## src/rtl/switch_control.sv

```systemverilog
// Switch allocator for one XY-routed mesh router: round-robin header selection,
// XY output computation, crossbar table programming and connection release.

`ifndef EAST
`define EAST 0
`endif
`ifndef WEST
`define WEST 1
`endif
`ifndef NORTH
`define NORTH 2
`endif
`ifndef SOUTH
`define SOUTH 3
`endif
`ifndef LOCAL
`define LOCAL 4
`endif
`ifndef NPORT
`define NPORT 5
`endif
`ifndef TAM_FLIT
`define TAM_FLIT 16
`endif
`ifndef METADEFLIT
`define METADEFLIT 8
`endif

module switch_control #(
  parameter logic [`TAM_FLIT-1:0] address = 16'h0000
) (
  input  logic                          clock,
  input  logic                          reset,
  input  logic [`NPORT-1:0]             h,
  input  logic [`NPORT*`TAM_FLIT-1:0]   data_in,
  input  logic [`NPORT-1:0]             sender,
  output logic [`NPORT-1:0]             ack_h,
  output logic [`NPORT-1:0]             free,
  output logic [`NPORT*3-1:0]           mux_in,
  output logic [`NPORT*3-1:0]           mux_out
);

  localparam int NPORT    = `NPORT;
  localparam int TAM_FLIT = `TAM_FLIT;
  localparam int HALF     = `METADEFLIT;

  typedef logic [2:0] port_t;
  typedef enum logic [1:0] {IDLE, ARB, ROUTE, GRANT} state_t;

  localparam port_t P_EAST  = port_t'(`EAST);
  localparam port_t P_WEST  = port_t'(`WEST);
  localparam port_t P_NORTH = port_t'(`NORTH);
  localparam port_t P_SOUTH = port_t'(`SOUTH);
  localparam port_t P_LOCAL = port_t'(`LOCAL);

  localparam logic [HALF-1:0] LX = address[TAM_FLIT-1:HALF];
  localparam logic [HALF-1:0] LY = address[HALF-1:0];

  state_t state, state_nx;
  port_t  sel, out, last;
  port_t  mux_in_q  [NPORT];
  port_t  mux_out_q [NPORT];

  logic [TAM_FLIT-1:0] flit [NPORT];
  logic [TAM_FLIT-1:0] hdr_sel;
  port_t               route_dir;
  port_t               arb_pick;
  logic                arb_found;
  int                  idx;
  logic                grant_ok;
  logic                grant_busy;

  // XY dimension-order routing: resolve X first, then Y, else deliver locally.
  function automatic port_t xy_route(input logic [TAM_FLIT-1:0] hdr);
    logic [HALF-1:0] dx, dy;
    port_t           dir;
    dx = hdr[TAM_FLIT-1:HALF];
    dy = hdr[HALF-1:0];
    if (dx > LX)      dir = P_EAST;
    else if (dx < LX) dir = P_WEST;
    else if (dy < LY) dir = P_SOUTH;
    else if (dy > LY) dir = P_NORTH;
    else              dir = P_LOCAL;
    return dir;
  endfunction

  for (genvar g = 0; g < NPORT; g++) begin : g_unpack
    assign flit[g]             = data_in[g*TAM_FLIT +: TAM_FLIT];
    assign mux_in[g*3 +: 3]    = mux_in_q[g];
    assign mux_out[g*3 +: 3]   = mux_out_q[g];
  end

  assign hdr_sel   = flit[sel];
  assign route_dir = xy_route(hdr_sel);

  // Round-robin search starting one past the last port served.
  always_comb begin
    // NOTE: every combinational output is given a default before any branch so no latch is inferred.
    arb_pick  = last;
    arb_found = 1'b0;
    idx       = 0;
    for (int k = 1; k <= NPORT; k++) begin
      idx = (int'(last) + k) % NPORT;
      if (!arb_found && h[idx]) begin
        arb_pick  = port_t'(idx);
        arb_found = 1'b1;
      end
    end
  end

  always_comb begin
    state_nx   = state;
    grant_ok   = 1'b0;
    grant_busy = 1'b0;
    unique case (state)
      IDLE:  if (|h) state_nx = ARB;
      ARB:   state_nx = arb_found ? ROUTE : IDLE;
      ROUTE: state_nx = GRANT;
      GRANT: begin
        state_nx   = IDLE;
        grant_ok   = h[sel] &&  free[out];
        grant_busy = h[sel] && !free[out];
      end
      default: state_nx = IDLE;
    endcase
  end

  always_ff @(posedge clock or posedge reset) begin
    if (reset) state <= IDLE;
    else       state <= state_nx;
  end

  always_ff @(posedge clock or posedge reset) begin
    if (reset) begin
      ack_h <= '0;
      free  <= '1;
      sel   <= '0;
      out   <= '0;
      last  <= P_LOCAL;
      // NOTE: the crossbar tables are a handful of flops driving outputs, so they are reset like any other state.
      for (int i = 0; i < NPORT; i++) begin
        mux_in_q[i]  <= '0;
        mux_out_q[i] <= '0;
      end
    end else begin
      // NOTE: non-blocking assignments let release and grant both read the pre-edge free vector.
      ack_h <= '0;

      if (state == ARB && arb_found) sel <= arb_pick;
      if (state == ROUTE)            out <= route_dir;

      // Release runs every cycle; table entries are left stale once free.
      for (int o = 0; o < NPORT; o++) begin
        if (!free[o] && !sender[mux_in_q[o]]) free[o] <= 1'b1;
      end

      if (grant_ok) begin
        ack_h[sel]     <= 1'b1;
        free[out]      <= 1'b0;
        mux_in_q[out]  <= sel;
        mux_out_q[sel] <= out;
        last           <= sel;
      end else if (grant_busy) begin
        last <= sel;
      end
    end
  end

  a_ack_onehot: assert property (@(posedge clock) disable iff (reset) $onehot0(ack_h));
  a_ack_pulse:  assert property (@(posedge clock) disable iff (reset) (|ack_h) |=> !(|ack_h));

endmodule

```

## config.mk

```make
export PLATFORM = ihp-sg13g2
export DESIGN_NAME = switch_control
export DESIGN_NICKNAME = d
export VERILOG_FILES = /design/src/rtl/switch_control.sv
export SDC_FILE = /design/constraint.sdc
export NUM_CORES = 1
export LEC_CHECK = 0
export BUFFER_PORTS_ARGS = -buffer_cell sg13g2_buf_4
export CORE_UTILIZATION = 45
export CTS_CLUSTER_SIZE = 7
export DETAILED_ROUTE_END_ITERATION = 8
export PLACE_DENSITY_LB_ADDON = 0.15
export RECOVER_POWER = 25
export SYNTH_ARGS = -nofsm -noshare
export SYNTH_HDL_FRONTEND = slang
export SYNTH_SLANG_ARGS = --single-unit
export TNS_END_PERCENT = 50
```

## constraint.sdc

```tcl
create_clock -name clock -period 1.4 [get_ports clock]
set_clock_uncertainty 0.05 [all_clocks]
set_input_delay 0.28 -clock clock [delete_from_list [all_inputs] [get_ports clock]]
set_output_delay 0.28 -clock clock [all_outputs]
set_load 0.05 [all_outputs]
```

---- Word level (Yosys, flattened, before mapping) ----
Cells that the tools add are included.
storage, ports and cells
  flip-flop bits (word level) ............. 51
  output and inout bits ................... 40
cells by class
  add/subtract/negate cells ............... 5
  divide/modulo/power cells ............... 5
  magnitude comparators ................... 20
  eq/ne operators ......................... 4
  muxes and demuxes ....................... 68
  bitwise logic cells ..................... 4
  reductions and logical operators ........ 34
operators with widths
  kind                                                                                  count
  32-bit by 5-bit < comparator with 1-bit output (second input constant)                5
  32-bit by 4-bit remainder unit with 32-bit output (second input constant)             5
  16-bit binary-select mux with 3-bit select                                            1
  1-bit binary-select mux with 3-bit select                                             12
  3-bit 2-to-1 mux                                                                      11
  16-bit 2-to-1 mux                                                                     2
  1-bit 2-to-1 mux                                                                      31
  15-bit bitwise mux                                                                    2
  3-bit by 4-bit < comparator with 1-bit output (second input constant)                 7
  3-bit demux with 3-bit select                                                         2
  8-bit by 1-bit greater-than comparator with 1-bit output (second input constant)      2
  1-bit logical AND                                                                     16
  1-bit logical NOT                                                                     15
  5-bit 2-to-1 mux                                                                      2
  3-bit by 2-bit adder with 4-bit output (second input constant)                        2
  3-bit by 3-bit adder with 4-bit output (second input constant)                        2
  4-bit greater-or-equal comparator (second input constant)                             2
  4-bit by 1-bit < comparator with 1-bit output (second input constant)                 2
  3-bit inverter with 4-bit output                                                      2
  2-bit one-hot mux with 4 select lines                                                 1
  1-bit demux with 3-bit select                                                         2
  3-bit by 1-bit greater-or-equal comparator with 1-bit output (second input constant)  2
  5-bit AND                                                                             1
  5-bit inverter                                                                        1
  other kinds (8)                                                                       10

---- Longest topological paths before layout ----
Gate-level depths: netlist of the first run.
  depth in word-level cells ............... 20
  depth in mapped cells ................... 9
  mapped depth without buffers ............ 7

---- Least setup slack after synthesis of the first run ----
No wires, ideal clock.
  kind .................................... in2reg
  from .................................... input h[4]
  to ...................................... register sel[2]
  library setup time ...................... 0.127 ns
  data arrival time ....................... 1.351 ns
  data required time ...................... 1.223 ns
  slack ................................... -0.128 ns
  cell stages on the path ................. 8
  path buffers ............................ 1
  cell sequence ........................... buf_2 mux2_1 mux4_1 or2_1 or3_1 o21ai_1 a22oi_1 o21ai_1
on the way
  longest elaborated chain between the ends .. 17
RTL lines
  element                                              RTL line  source
  start, declared                                      34        input logic [`NPORT-1:0] h,
  1-bit binary-select mux with 3-bit select            104       if (!arb_found && h[idx]) begin
  1-bit 2-to-1 mux (implied by the code) (2 in a row)  104
  1-bit 2-to-1 mux                                     104
  1-bit logical NOT                                    104
  1-bit logical AND                                    104
  1-bit 2-to-1 mux                                     104
  1-bit logical NOT                                    104
  1-bit logical AND                                    104
  1-bit 2-to-1 mux                                     104
  1-bit logical NOT                                    104
  1-bit logical AND                                    104
  1-bit 2-to-1 mux                                     104
  1-bit logical NOT                                    104
  1-bit logical AND                                    104
  1-bit 2-to-1 mux                                     104
  1-bit logical AND                                    149       if (state == ARB && arb_found) sel <= arb_pick;
  end signal, assigned                                 149
  end, declared                                        60        port_t sel, out, last;
Several ways; a longest one is shown, not always the timed one. The select of a mux whose other input is x is not followed.
A chain may end at the register's enable or synchronous reset.

---- Final worst setup path of the first run ----
  from .................................... register last[2]
  to ...................................... register sel[1]
on the way
  longest elaborated chain between the ends .. 19
RTL lines
  element                                              RTL line  source
  start, declared                                      60
  start signal, assigned                               162       last <= sel;
  start signal, assigned                               164       last <= sel;
  3-bit by 1-bit adder with 4-bit output               103       idx = (int'(last) + k) % NPORT;
  32-bit by 4-bit remainder unit with 32-bit output    103
  1-bit binary-select mux with 3-bit select            104
  1-bit 2-to-1 mux (implied by the code) (2 in a row)  104
  1-bit 2-to-1 mux                                     104
  1-bit logical NOT                                    104
  1-bit logical AND                                    104
  1-bit 2-to-1 mux                                     104
  [... 2 more ...]                                     n/a
  1-bit 2-to-1 mux                                     104
  1-bit logical NOT                                    104
  1-bit logical AND                                    104
  1-bit 2-to-1 mux                                     104
  1-bit logical NOT                                    104
  1-bit logical AND                                    104
  1-bit 2-to-1 mux                                     104
  1-bit logical AND                                    149
Several ways; a longest one is shown, not always the timed one. The select of a mux whose other input is x is not followed.

==> flow_summary.json, run 1 <==
{
  "viasPerCell": 5.709,
  "start_kind": "flop",
  "drive_gt1_share_pct": 29.78,
  "endpoint_kind": "flop",
  "r2r_start": "last[2]",
  "slew_violations": 0,
  "reg2reg_to": "sel[1]",
  "clkTransAtPathRegs_ns": 0.04,
  "antenna_found_initial": 0,
  "area_growth_pct": 51.47,
  "path_class": "flop to flop",
  "first_pass_iters": 5,
  "nFillCells": 576,
  "relSlewSlack_pct": 90.17,
  "synth.distinct_cells": 31,
  "first_global_vias": 3248,
  "grt_use_total_pct": 10.04,
  "dieHeight_um": 140.5,
  "ys_seq_area_share_pct": 38.14,
  "critical_path_required_ns": 1.45,
  "drt-initial-drc-count": 254,
  "path_max_fanout": 7,
  "violations": "negative setup slack",
  "dpl.hpwl_um": 12230,
  "synth_area_per_cell_um2": 14.44,
  "vdd_drop_max_mv": 12.40,
  "fmax_mhz": 671.3,
  "highest_layer": "Metal4",
  "synthFlopType": "dfrbpq_1",
  "cts_root_buf": "buf_4",
  "std_cell_rows": 27,
  "rsz0062_at_grt": "yes",
  "routabilityCongestion": 0.5485,
  "finalNetCount": 641,
  "setup_ws_ns": -0.08958,
  "diodes": 0,
  "ios": 132,
  "period_share_pct": 106.4,
  "synth_area_leaders": "dfrbpq_1 (38%), mux2_1 (8.7%), o21ai_1 (8.7%)",
  "p_comb_share_pct": 55.1,
  "hold_slack_ns": 0.1600,
  "grt-ovfl-total": 0,
  "seqCellArea_mm2": 0.001916,
  "cts_tree": "done",
  "powerDensity_mw_per_mm2": 831.8,
  "grt_pass1_wl_um": 22080,
  "swShare_pct": 37.84,
  "synth_area_mm2": 0.005010,
  "numCtsBuffers": 9,
  "die_x_um": 140.5,
  "ys_top_cells_by_count": "o21ai_1 (48), dfrbpq_1 (39), nand2_1 (29), mux2_1 (24), nor2_1 (24)",
  "place_area_mm2": 0.007298,
  "ant_nets": 0,
  "htree_levels": 3,
  "yosysMostFrequentCell": "o21ai_1",
  "routed-wl-metal3_um": 5098,
  "setup_viol": 7,
  "io_buffers": 120,
  "grt_max_degree": 9,
  "vias": 3163,
  "p_leak_nw": 243.8,
  "yosys.area.top_type": "dfrbpq_1",
  "stdcell_area_mm2": 0.007588,
  "wirelength_um": 14210,
  "n_tap_cell": 0,
  "critical_path.startpoint": "last[2]",
  "worstRegToRegCells": 7,
  "fin_tns_setup_ns": -0.3444,
  "wl_metal4_um": 616,
  "switching_power_w": 0.002389,
  "cp-endpoint": "sel[1]",
  "route.detailed.wl_per_inst_um": 25.65,
  "drv_fanout": 0,
  "start_util_pct": 46.69,
  "worst_pin_slew_ns": 0.2464,
  "wl_metal2_um": 8497,
  "ys_warn_count": 1,
  "seqPwrFrac_pct": 36.4,
  "finalHoldViolCount": 0,
  "drv_cap": 0,
  "drc": 0,
  "cp.arrival_ns": 1.54,
  "synth_cells": 347,
  "dieArea_mm2": 0.01974,
  "min_from": "sender[0]",
  "cts.sink_count": 39,
  "fin_crit_ns": 1.490,
  "yosys.area.top_type_share_pct": 38.14,
  "outcome": "finished, violations left",
  "core-area_mm2": 0.01073,
  "clk_latency_ns": 0.23,
  "r2r_setup_slack_ns": -0.09,
  "p_total_w": 0.006312,
  "clockBufferDepth": 2,
  "multi_input_area_mm2": 0.002807,
  "hold_class": "primary input to flop",
  "ys_seq_elements": 39,
  "internal_power_w": 0.003923,
  "pwr-share-clk_pct": 8.6
}
==> worst min path at each step <==
stage	end	cells past startpoint	slack (ns)
2_1_floorplan	state[0]	1	0.20
3_3_place_gp	free[1]	1	0.21
3_5_place_dp	free[1]	1	0.22
4_1_cts	free[3]	2	0.15
5_1_grt	free[3]	2	0.14
6_report	free[3]	2	0.16
==> placed cells by master (no fill, tap or decap), types with 4 or more instances in the layout <==
cell	n
nand2b_1	6
tielo	11
nand2_2	4
nand3b_1	8
nor4_1	18
dfrbpq_1	36
nand2_1	26
buf_2	5
o21ai_1	48
inv_1	15
a21o_1	7
and2_1	12
buf_4	135
or2_1	6
a21oi_1	19
mux2_1	24
a22oi_1	13
buf_1	82
nor3_1	7
nand3_1	7
nor2_1	23
nor3_2	6
nor2b_1	10
==> registers in the layout, indices dropped and copies added, names as in the netlist <==
register,flops
ack_h,5
free,5
last,3
mux_in,9
mux_out,10
out,2
sel,3
state,2
==> repair_timing <==
action                                  4_1_cts  5_1_grt
hold buffers                                  0        0
endpoints found under the setup margin        4       27
setup buffers                                 1        5
gates resized for setup                       1       18
pin swaps                                     0        9
==> per-layer routing <==
layer | vias to the layer above | global-route usage [%]
Metal3 | 107 | 12.84
Metal1 | 1656 | -
Metal2 | 1400 | 29.39
Metal5 | - | 0
Metal4 | 0 | 0
==> worst max-delay path: stages (launching register included) <==
cell and delay, ns:
dfrbpq_2 0.25, mux2_1 0.22, mux4_1 0.21, or2_1 0.12, or3_1 0.17, o21ai_1 0.18, a22oi_1 0.12, o21ai_1 0.05
==> kinds of logic (layout without fill, tap and decap cells) <==
kind of cell    after synthesis  count (layout)  synth area share (%)
buf+inv                      46             243                 6.774
flops                        39              39                 38.14
other cells                   1              11                0.1449
mux                          26              26                 10.21
compound gates               90              90                 17.59
simple gates                143             143                 26.55
xor+xnor                      2               2                0.5796
==> area by class of cell <==
class,instances,share of cell area [%]
Timing Repair Buffer,211,33.09
Multi-Input combinational cell,261,36.99
Sequential cell,39,25.25
Tie cell,11,1.052
Clock inverter,1,0.07174
Clock buffer,15,2.296
Inverter,16,1.243
==> power groups by stage <==
stage	logic, W	clock network (W)	registers (W)
after floorplan	0.00180	0	0.00255
after global placement	0.00327	0	0.00230
after detailed placement	0.00335	0	0.00231
after CTS	0.00338	0.000547	0.00229
after global routing	0.00379	0.000599	0.00233
final	0.00348	0.000541	0.00229
==> per-stage QoR <==
stage	util [%]	std cells	setup WS, ns
floorplan	-	357	-0.09701
global placement	68.02	534	-0.07843
detailed placement	68.02	534	-0.1451
CTS	69.83	551	-0.09023
global route	70.73	554	-0.1852
finish	70.73	554	-0.08958
Power figures use the tool's default switching activity.
==> run 2: changes to the inputs <==
--- a/config.mk
+++ b/config.mk
@@ -5,6 +5,7 @@
 export SDC_FILE = /design/constraint.sdc
 export NUM_CORES = 1
 export LEC_CHECK = 0
+export ABC_AREA = 1
 export BUFFER_PORTS_ARGS = -buffer_cell sg13g2_buf_4
 export CORE_UTILIZATION = 45
 export CTS_CLUSTER_SIZE = 7
==> run 2 against run 1 <==
  * Sequential power hardly changed
  * Die area is 4.3% lower
  * Synthesized area is 5.8% lower
  * Worst hold slack worse by 0.012 ns
  * Clock-buffer cell count is 1 lower
  * Final area is 0.17% higher
  * Clock power hardly changed
  * Wire length is 2.1% lower
  * First-iteration DRC count is 32% higher
  * Via count is 8.1% higher
  * The run still ends with negative setup slack unresolved
  * Synthesized cell count is 9.5% higher
  * Flip-flop and latch count stayed put
==> flow_summary.json, run 2 <==
{
  "dieHeight_um": 137.4,
  "stdcell_area_mm2": 0.007601,
  "dieArea_mm2": 0.01889,
  "cts.sink_count": 39,
  "ys_seq_area_share_pct": 40.47,
  "pwr-share-clk_pct": 7.9,
  "final_cell_mix": "buf_4 (128), buf_1 (98), nand2_1 (55)",
  "place_area_mm2": 0.006991,
  "grt-ovfl-total": 0,
  "diodes": 0,
  "ys_seq_elements": 39,
  "synth_area_per_cell_um2": 12.42,
  "htree_levels": 3,
  "die_x_um": 137.4,
  "yosysMostFrequentCell": "nand2_1",
  "synth_cells": 380,
  "vias": 3419,
  "synth.distinct_cells": 29,
  "rsz0062_at_grt": "yes",
  "synth_area_mm2": 0.004721,
  "grt_use_total_pct": 9.786,
  "std_cell_rows": 26,
  "drv_fanout": 0,
  "clockBufferDepth": 2,
  "switching_power_w": 0.002851,
  "ios": 132,
  "first_pass_iters": 4,
  "antenna_found_initial": 0,
  "n_tap_cell": 0,
  "route.detailed.wl_per_inst_um": 22.59,
  "grt_pass1_wl_um": 21510,
  "yosys.area.top_type_share_pct": 40.47,
  "violations": "negative setup slack",
  "swShare_pct": 41.50,
  "internal_power_w": 0.004019,
  "grt_max_degree": 9,
  "hold_class": "primary input to flop",
  "seqPwrFrac_pct": 33.3,
  "vdd_drop_max_mv": 21.65,
  "drive_gt1_share_pct": 34.09,
  "synth_area_leaders": "dfrbpq_1 (40%), nand2_1 (12%), nand3_1 (6.9%)",
  "path_class": "flop to flop",
  "multi_input_area_mm2": 0.002537,
  "final_common_cell": "buf_4",
  "drt-initial-drc-count": 336,
  "path_max_fanout": 8,
  "clkTransAtPathRegs_ns": 0.05,
  "final_core_util_pct": 76.00,
  "p_comb_share_pct": 58.8,
  "ys_warn_count": 1,
  "area_growth_pct": 60.99,
  "wirelength_um": 13910,
  "slew_violations": 0,
  "routabilityCongestion": 0.5852,
  "setup_ws_ns": -0.1609,
  "period_share_pct": 111.5,
  "worst_pin_slew_ns": 0.2336,
  "cts_tree": "done",
  "cpPeakStageDelay_ns": 0.22,
  "critical_path_required_ns": 1.45,
  "powerDensity_mw_per_mm2": 903.8,
  "start_util_pct": 47.21,
  "finalNetCount": 704,
  "ant_nets": 0,
  "seqCellArea_mm2": 0.001921,
  "worstPathCellList": "xnor2_1 > buf_8 > buf_8 > inv_8 > nand2_2 > nand3_1 > nand3_1 > a21oi_2 > buf_2 > nand2_2 > nor2b_1 > nor2_1 > nand2_1 > nand2_1 > a21oi_1",
  "numCtsBuffers": 9,
  "relSlewSlack_pct": 90.68,
  "viasPerCell": 5.550,
  "endpoint_kind": "flop",
  "ys_top_cells_by_count": "nand2_1 (77), inv_1 (46), dfrbpq_1 (39), nand3_1 (36), nor2_1 (35)",
  "setup_viol": 5,
  "fin_crit_ns": 1.561,
  "p_leak_nw": 208.9,
  "outcome": "finished, violations left",
  "core-area_mm2": 0.01000,
  "synthFlopType": "dfrbpq_1",
  "nFillCells": 473,
  "drc": 0,
  "largest_reg_flops": 10,
  "dpl.hpwl_um": 11230,
  "cp.arrival_ns": 1.61,
  "finalHoldViolCount": 0,
  "cts_root_buf": "buf_4",
  "drv_cap": 0,
  "first_global_vias": 3376,
  "slowest_stage": "dfrbpq_2",
  "clk_latency_ns": 0.23,
  "fmax_mhz": 640.6,
  "p_total_w": 0.006869,
  "yosys.area.top_type": "dfrbpq_1",
  "io_buffers": 120,
  "start_kind": "flop"
}
-- run 2: final timing paths --
path	endpoint	slack, ns	cells past startpoint	start
max reg2reg	sel[0]	-0.16	15	last[0]
max	sel[0]	-0.16	15	last[0]
max in group asynchronous	mux_in[13]	0.39	4	reset
min	free[3]	0.15	3	sender[0]
min reg2reg	free[1]	0.22	2	free[1]
min in group asynchronous	last[0]	0.49	2	reset
-- run 2: worst max-delay path: cells and delay by family, from the launching register on --
kind            cells  cell delay, ns
buf+inv             4            0.33
xor+xnor            1            0.13
simple gates        8            0.47
flops               1            0.22
compound gates      2            0.23
-- run 2: kinds of logic (layout without fill, tap and decap cells) --
logic type                Yosys count  count (layout)  synth area share (%)
and+or+nand+nor                   203             203                 36.51
AOI/OAI and AO/OA                  68              68                 13.49
buffers and inverters              67             293                 8.763
DFF                                39              39                 40.47
xor gates and xnor gates            2               2                0.6149
other                               1              11                0.1537
-- run 2: power groups by stage --
stage / Combinational [W] / Sequential, W / Clock (W)
after global routing: 0.00442 / 0.00232 / 0.000604
final: 0.00404 / 0.00229 / 0.000542
after detailed placement: 0.00339 / 0.00226 / 0
after global placement: 0.00332 / 0.00225 / 0
after CTS: 0.00365 / 0.00228 / 0.000549
after floorplan: 0.00178 / 0.00254 / 0
-- run 2: layer usage --
metal	GRT usage, %	wire, µm	up-vias
Metal2	27.55	7799	1538
Metal1	-	-	1744
Metal5	0	12	-
Metal3	13.41	5411	135
Metal4	0	691	2
-- run 2: stage by stage --
| step | hold slack (ns) | cells | setup WS (ns) | setup TNS, ns |
|---|---|---|---|---|
| after floorplan | 0.1953 | 390 | -0.04705 | -0.1054 |
| after detailed placement | 0.2084 | 571 | -0.2081 | -1.375 |
| after global routing | 0.1235 | 616 | -0.2640 | -2.340 |
| final | 0.1475 | 616 | -0.1609 | -0.6600 |
| after global placement | 0.2057 | 571 | -0.1208 | -0.5736 |
| after CTS | 0.1396 | 603 | -0.1466 | -0.5713 |
-- run 2: cell type report --
type                            instances  share of cell area (%)
Inverter                               50                   4.058
Clock buffer                           14                   2.196
Tie cell                               11                   1.050
Clock inverter                          1                 0.07162
Timing Repair Buffer                  228                   33.97
Sequential cell                        39                   25.28
Multi-Input combinational cell        273                   33.37
-- run 2: timing repair --
action / in CTS / in global routing
hold buffers: 0 / 0
gates resized for setup: 17 / 48
setup buffers: 17 / 13
gates cloned: 0 / 0
pin swaps: 11 / 27
endpoints found under the setup margin: 27 / 35
==> run 3: changes to the inputs <==
--- a/config.mk
+++ b/config.mk
@@ -7,7 +7,7 @@
 export LEC_CHECK = 0
 export ABC_AREA = 1
 export BUFFER_PORTS_ARGS = -buffer_cell sg13g2_buf_4
-export CORE_UTILIZATION = 45
+export CORE_UTILIZATION = 25
 export CTS_CLUSTER_SIZE = 7
 export DETAILED_ROUTE_END_ITERATION = 8
 export PLACE_DENSITY_LB_ADDON = 0.15
==> run 3 against run 2 <==
  * The flow still finishes with violations (negative setup slack)
  * Power is 3.8% lower
  * Via count shrank 8.3%
  * Register-to-register slack gained 0.02 ns
  * Combinational power shrank 5.9%
  * Sequential share of layout area increased by 0.36 points
  * Critical path type unchanged
  * Largest cell class unchanged
  * Highest routed layer is now Metal4
==> flow_summary.json, run 3 (synthesis results as in run 2) <==
{
  "grt-ovfl-total": 0,
  "path_class": "flop to flop",
  "numCtsBuffers": 9,
  "grt_use_total_pct": 6.350,
  "crit_buf_inv": 4,
  "worstPathCellList": "xnor2_1 > buf_8 > buf_2 > inv_4 > nand2_2 > nand3_1 > nand3_1 > a21oi_2 > nand2_2 > nor2_2 > nand2_2 > nand2_2 > buf_1 > nand2_1 > nand2_1",
  "route.detailed.wl_per_inst_um": 22.92,
  "dieArea_mm2": 0.02973,
  "drc": 0,
  "slowest_stage": "dfrbpq_2",
  "outcome": "finished, violations left",
  "vias": 3134,
  "nFillCells": 1200,
  "final_core_util_pct": 41.40,
  "grt_pass1_wl_um": 21270,
  "fin_crit_ns": 1.542,
  "use_metal2_pct": 16.78,
  "drive_gt1_share_pct": 30.86,
  "worstRegToRegCells": 15,
  "ant_nets": 0,
  "wirelength_um": 13890,
  "endpoint_kind": "flop",
  "drv_cap": 0,
  "start_kind": "flop",
  "critical_path_required_ns": 1.47,
  "cts_root_buf": "buf_4",
  "cpPeakStageDelay_ns": 0.21,
  "die_x_um": 172.4,
  "path_max_fanout": 8,
  "relSlewSlack_pct": 90.95,
  "grt.busiest_layer": "Metal2",
  "path_common_cell": "nand2_2",
  "dieHeight_um": 172.4,
  "cts_tree": "done",
  "final_common_cell": "buf_4",
  "slew_violations": 0,
  "finalHoldViolCount": 0,
  "antenna_found_initial": 0,
  "setup_viol": 5,
  "worst_pin_slew_ns": 0.2268,
  "p_leak_nw": 703.4,
  "final_cell_mix": "buf_4 (130), buf_1 (93), nand2_1 (59)",
  "drt-initial-drc-count": 155,
  "grt_max_degree": 9,
  "std_cell_rows": 35,
  "finalNetCount": 693,
  "dpl.hpwl_um": 11940,
  "vdd_drop_max_mv": 8.117,
  "largest_reg_flops": 10,
  "diodes": 0,
  "n_tap_cell": 0,
  "first_pass_iters": 4,
  "htree_levels": 3,
  "cp.arrival_ns": 1.61,
  "hold_class": "primary input to flop",
  "first_global_vias": 3266,
  "clk_latency_ns": 0.23,
  "period_share_pct": 110.1,
  "viasPerCell": 5.172,
  "io_buffers": 120,
  "fmax_mhz": 648.5,
  "powerDensity_mw_per_mm2": 882.3,
  "drv_fanout": 0,
  "rsz0062_at_grt": "yes",
  "clkTransAtPathRegs_ns": 0.05,
  "clockBufferDepth": 2,
  "pre_cts_slack_ns": -0.1734,
  "core-area_mm2": 0.01810,
  "start_util_pct": 26.09,
  "path_depth": 15,
  "use_metal3_pct": 9.402,
  "cp_top_family": "simple AND/OR/NAND/NOR gates",
  "setup_ws_ns": -0.1420,
  "violations": "negative setup slack",
  "ios": 132,
  "holdPathStages": 3,
  "cts.sink_count": 39,
  "metal4_usage_pct": 0,
  "area_growth_pct": 58.72,
  "routabilityCongestion": 0.5464
}
run 3: area by class of cell:
type	instances	area (µm²)	area share, %
Timing Repair Buffer	217	2533	33.80
Clock inverter	1	5.443	0.07264
Inverter	50	290.3	3.874
Multi-Input combinational cell	273	2489	33.22
Tie cell	11	79.83	1.065
Clock buffer	15	174.2	2.324
Sequential cell	39	1921	25.64
run 3: routing by layer:
metal   part of all wire, %  wire [µm]
Metal5                    0          0
Metal4                  1.3        183
Metal2                   57       7950
Metal3                   41       5756
run 3: final timing paths:
| path | slack (ns) | from | end |
|---|---|---|---|
| setup / recovery | -0.14 | last[2] | sel[1] |
| hold / removal | 0.14 | sender[0] | free[3] |
| setup reg to reg | -0.14 | last[2] | sel[1] |
| hold reg to reg | 0.22 | free[1] | free[1] |
| max in group asynchronous | 0.41 | reset | ack_h[1] |
| min in group asynchronous | 0.49 | reset | ack_h[0] |
run 3: per-stage QoR:
step           std cells  instance area (µm²)  power (W)  hold slack [ns]  TNS, ns
3_3_place_gp         584                 7136   0.005788           0.2042   -1.199
5_1_grt              606                 7493   0.007129           0.1212   -3.000
4_1_cts              604                 7379   0.006439           0.1341  -0.4601
3_5_place_dp         584                 7136   0.005783           0.2115  -0.8180
2_1_floorplan        390                 4797   0.004326           0.1953  -0.1054
6_report             606                 7493   0.006612           0.1429  -0.5693
run 3: where the power goes:
| part | switching, W | total [W] | internal (W) |
|---|---|---|---|
| clock network | 0.000267 | 0.000553 | 0.000286 |
| registers | 0.000227 | 0.00225 | 0.00203 |
| logic | 0.00218 | 0.00380 | 0.00162 |
| total | 0.00268 | 0.00661 | 0.00393 |
run 3: timing repair:
action                     4_1_cts  5_1_grt
pin swaps                        3        4
resized for setup               12       26
setup buffers                    4        2
cloned                           0        0
hold buffers                     0        0
setup endpoints to repair       24       31
run 3: worst reg2reg max path, stage delays in order (launching register included):
cell,delay [ns]
dfrbpq_2,0.21
xnor2_1,0.12
buf_8,0.10
buf_2,0.08
inv_4,0.03
nand2_2,0.04
nand3_1,0.04
nand3_1,0.11
a21oi_2,0.16
nand2_2,0.08
nor2_2,0.09
nand2_2,0.09
nand2_2,0.07
buf_1,0.08
nand2_1,0.04
nand2_1,0.04
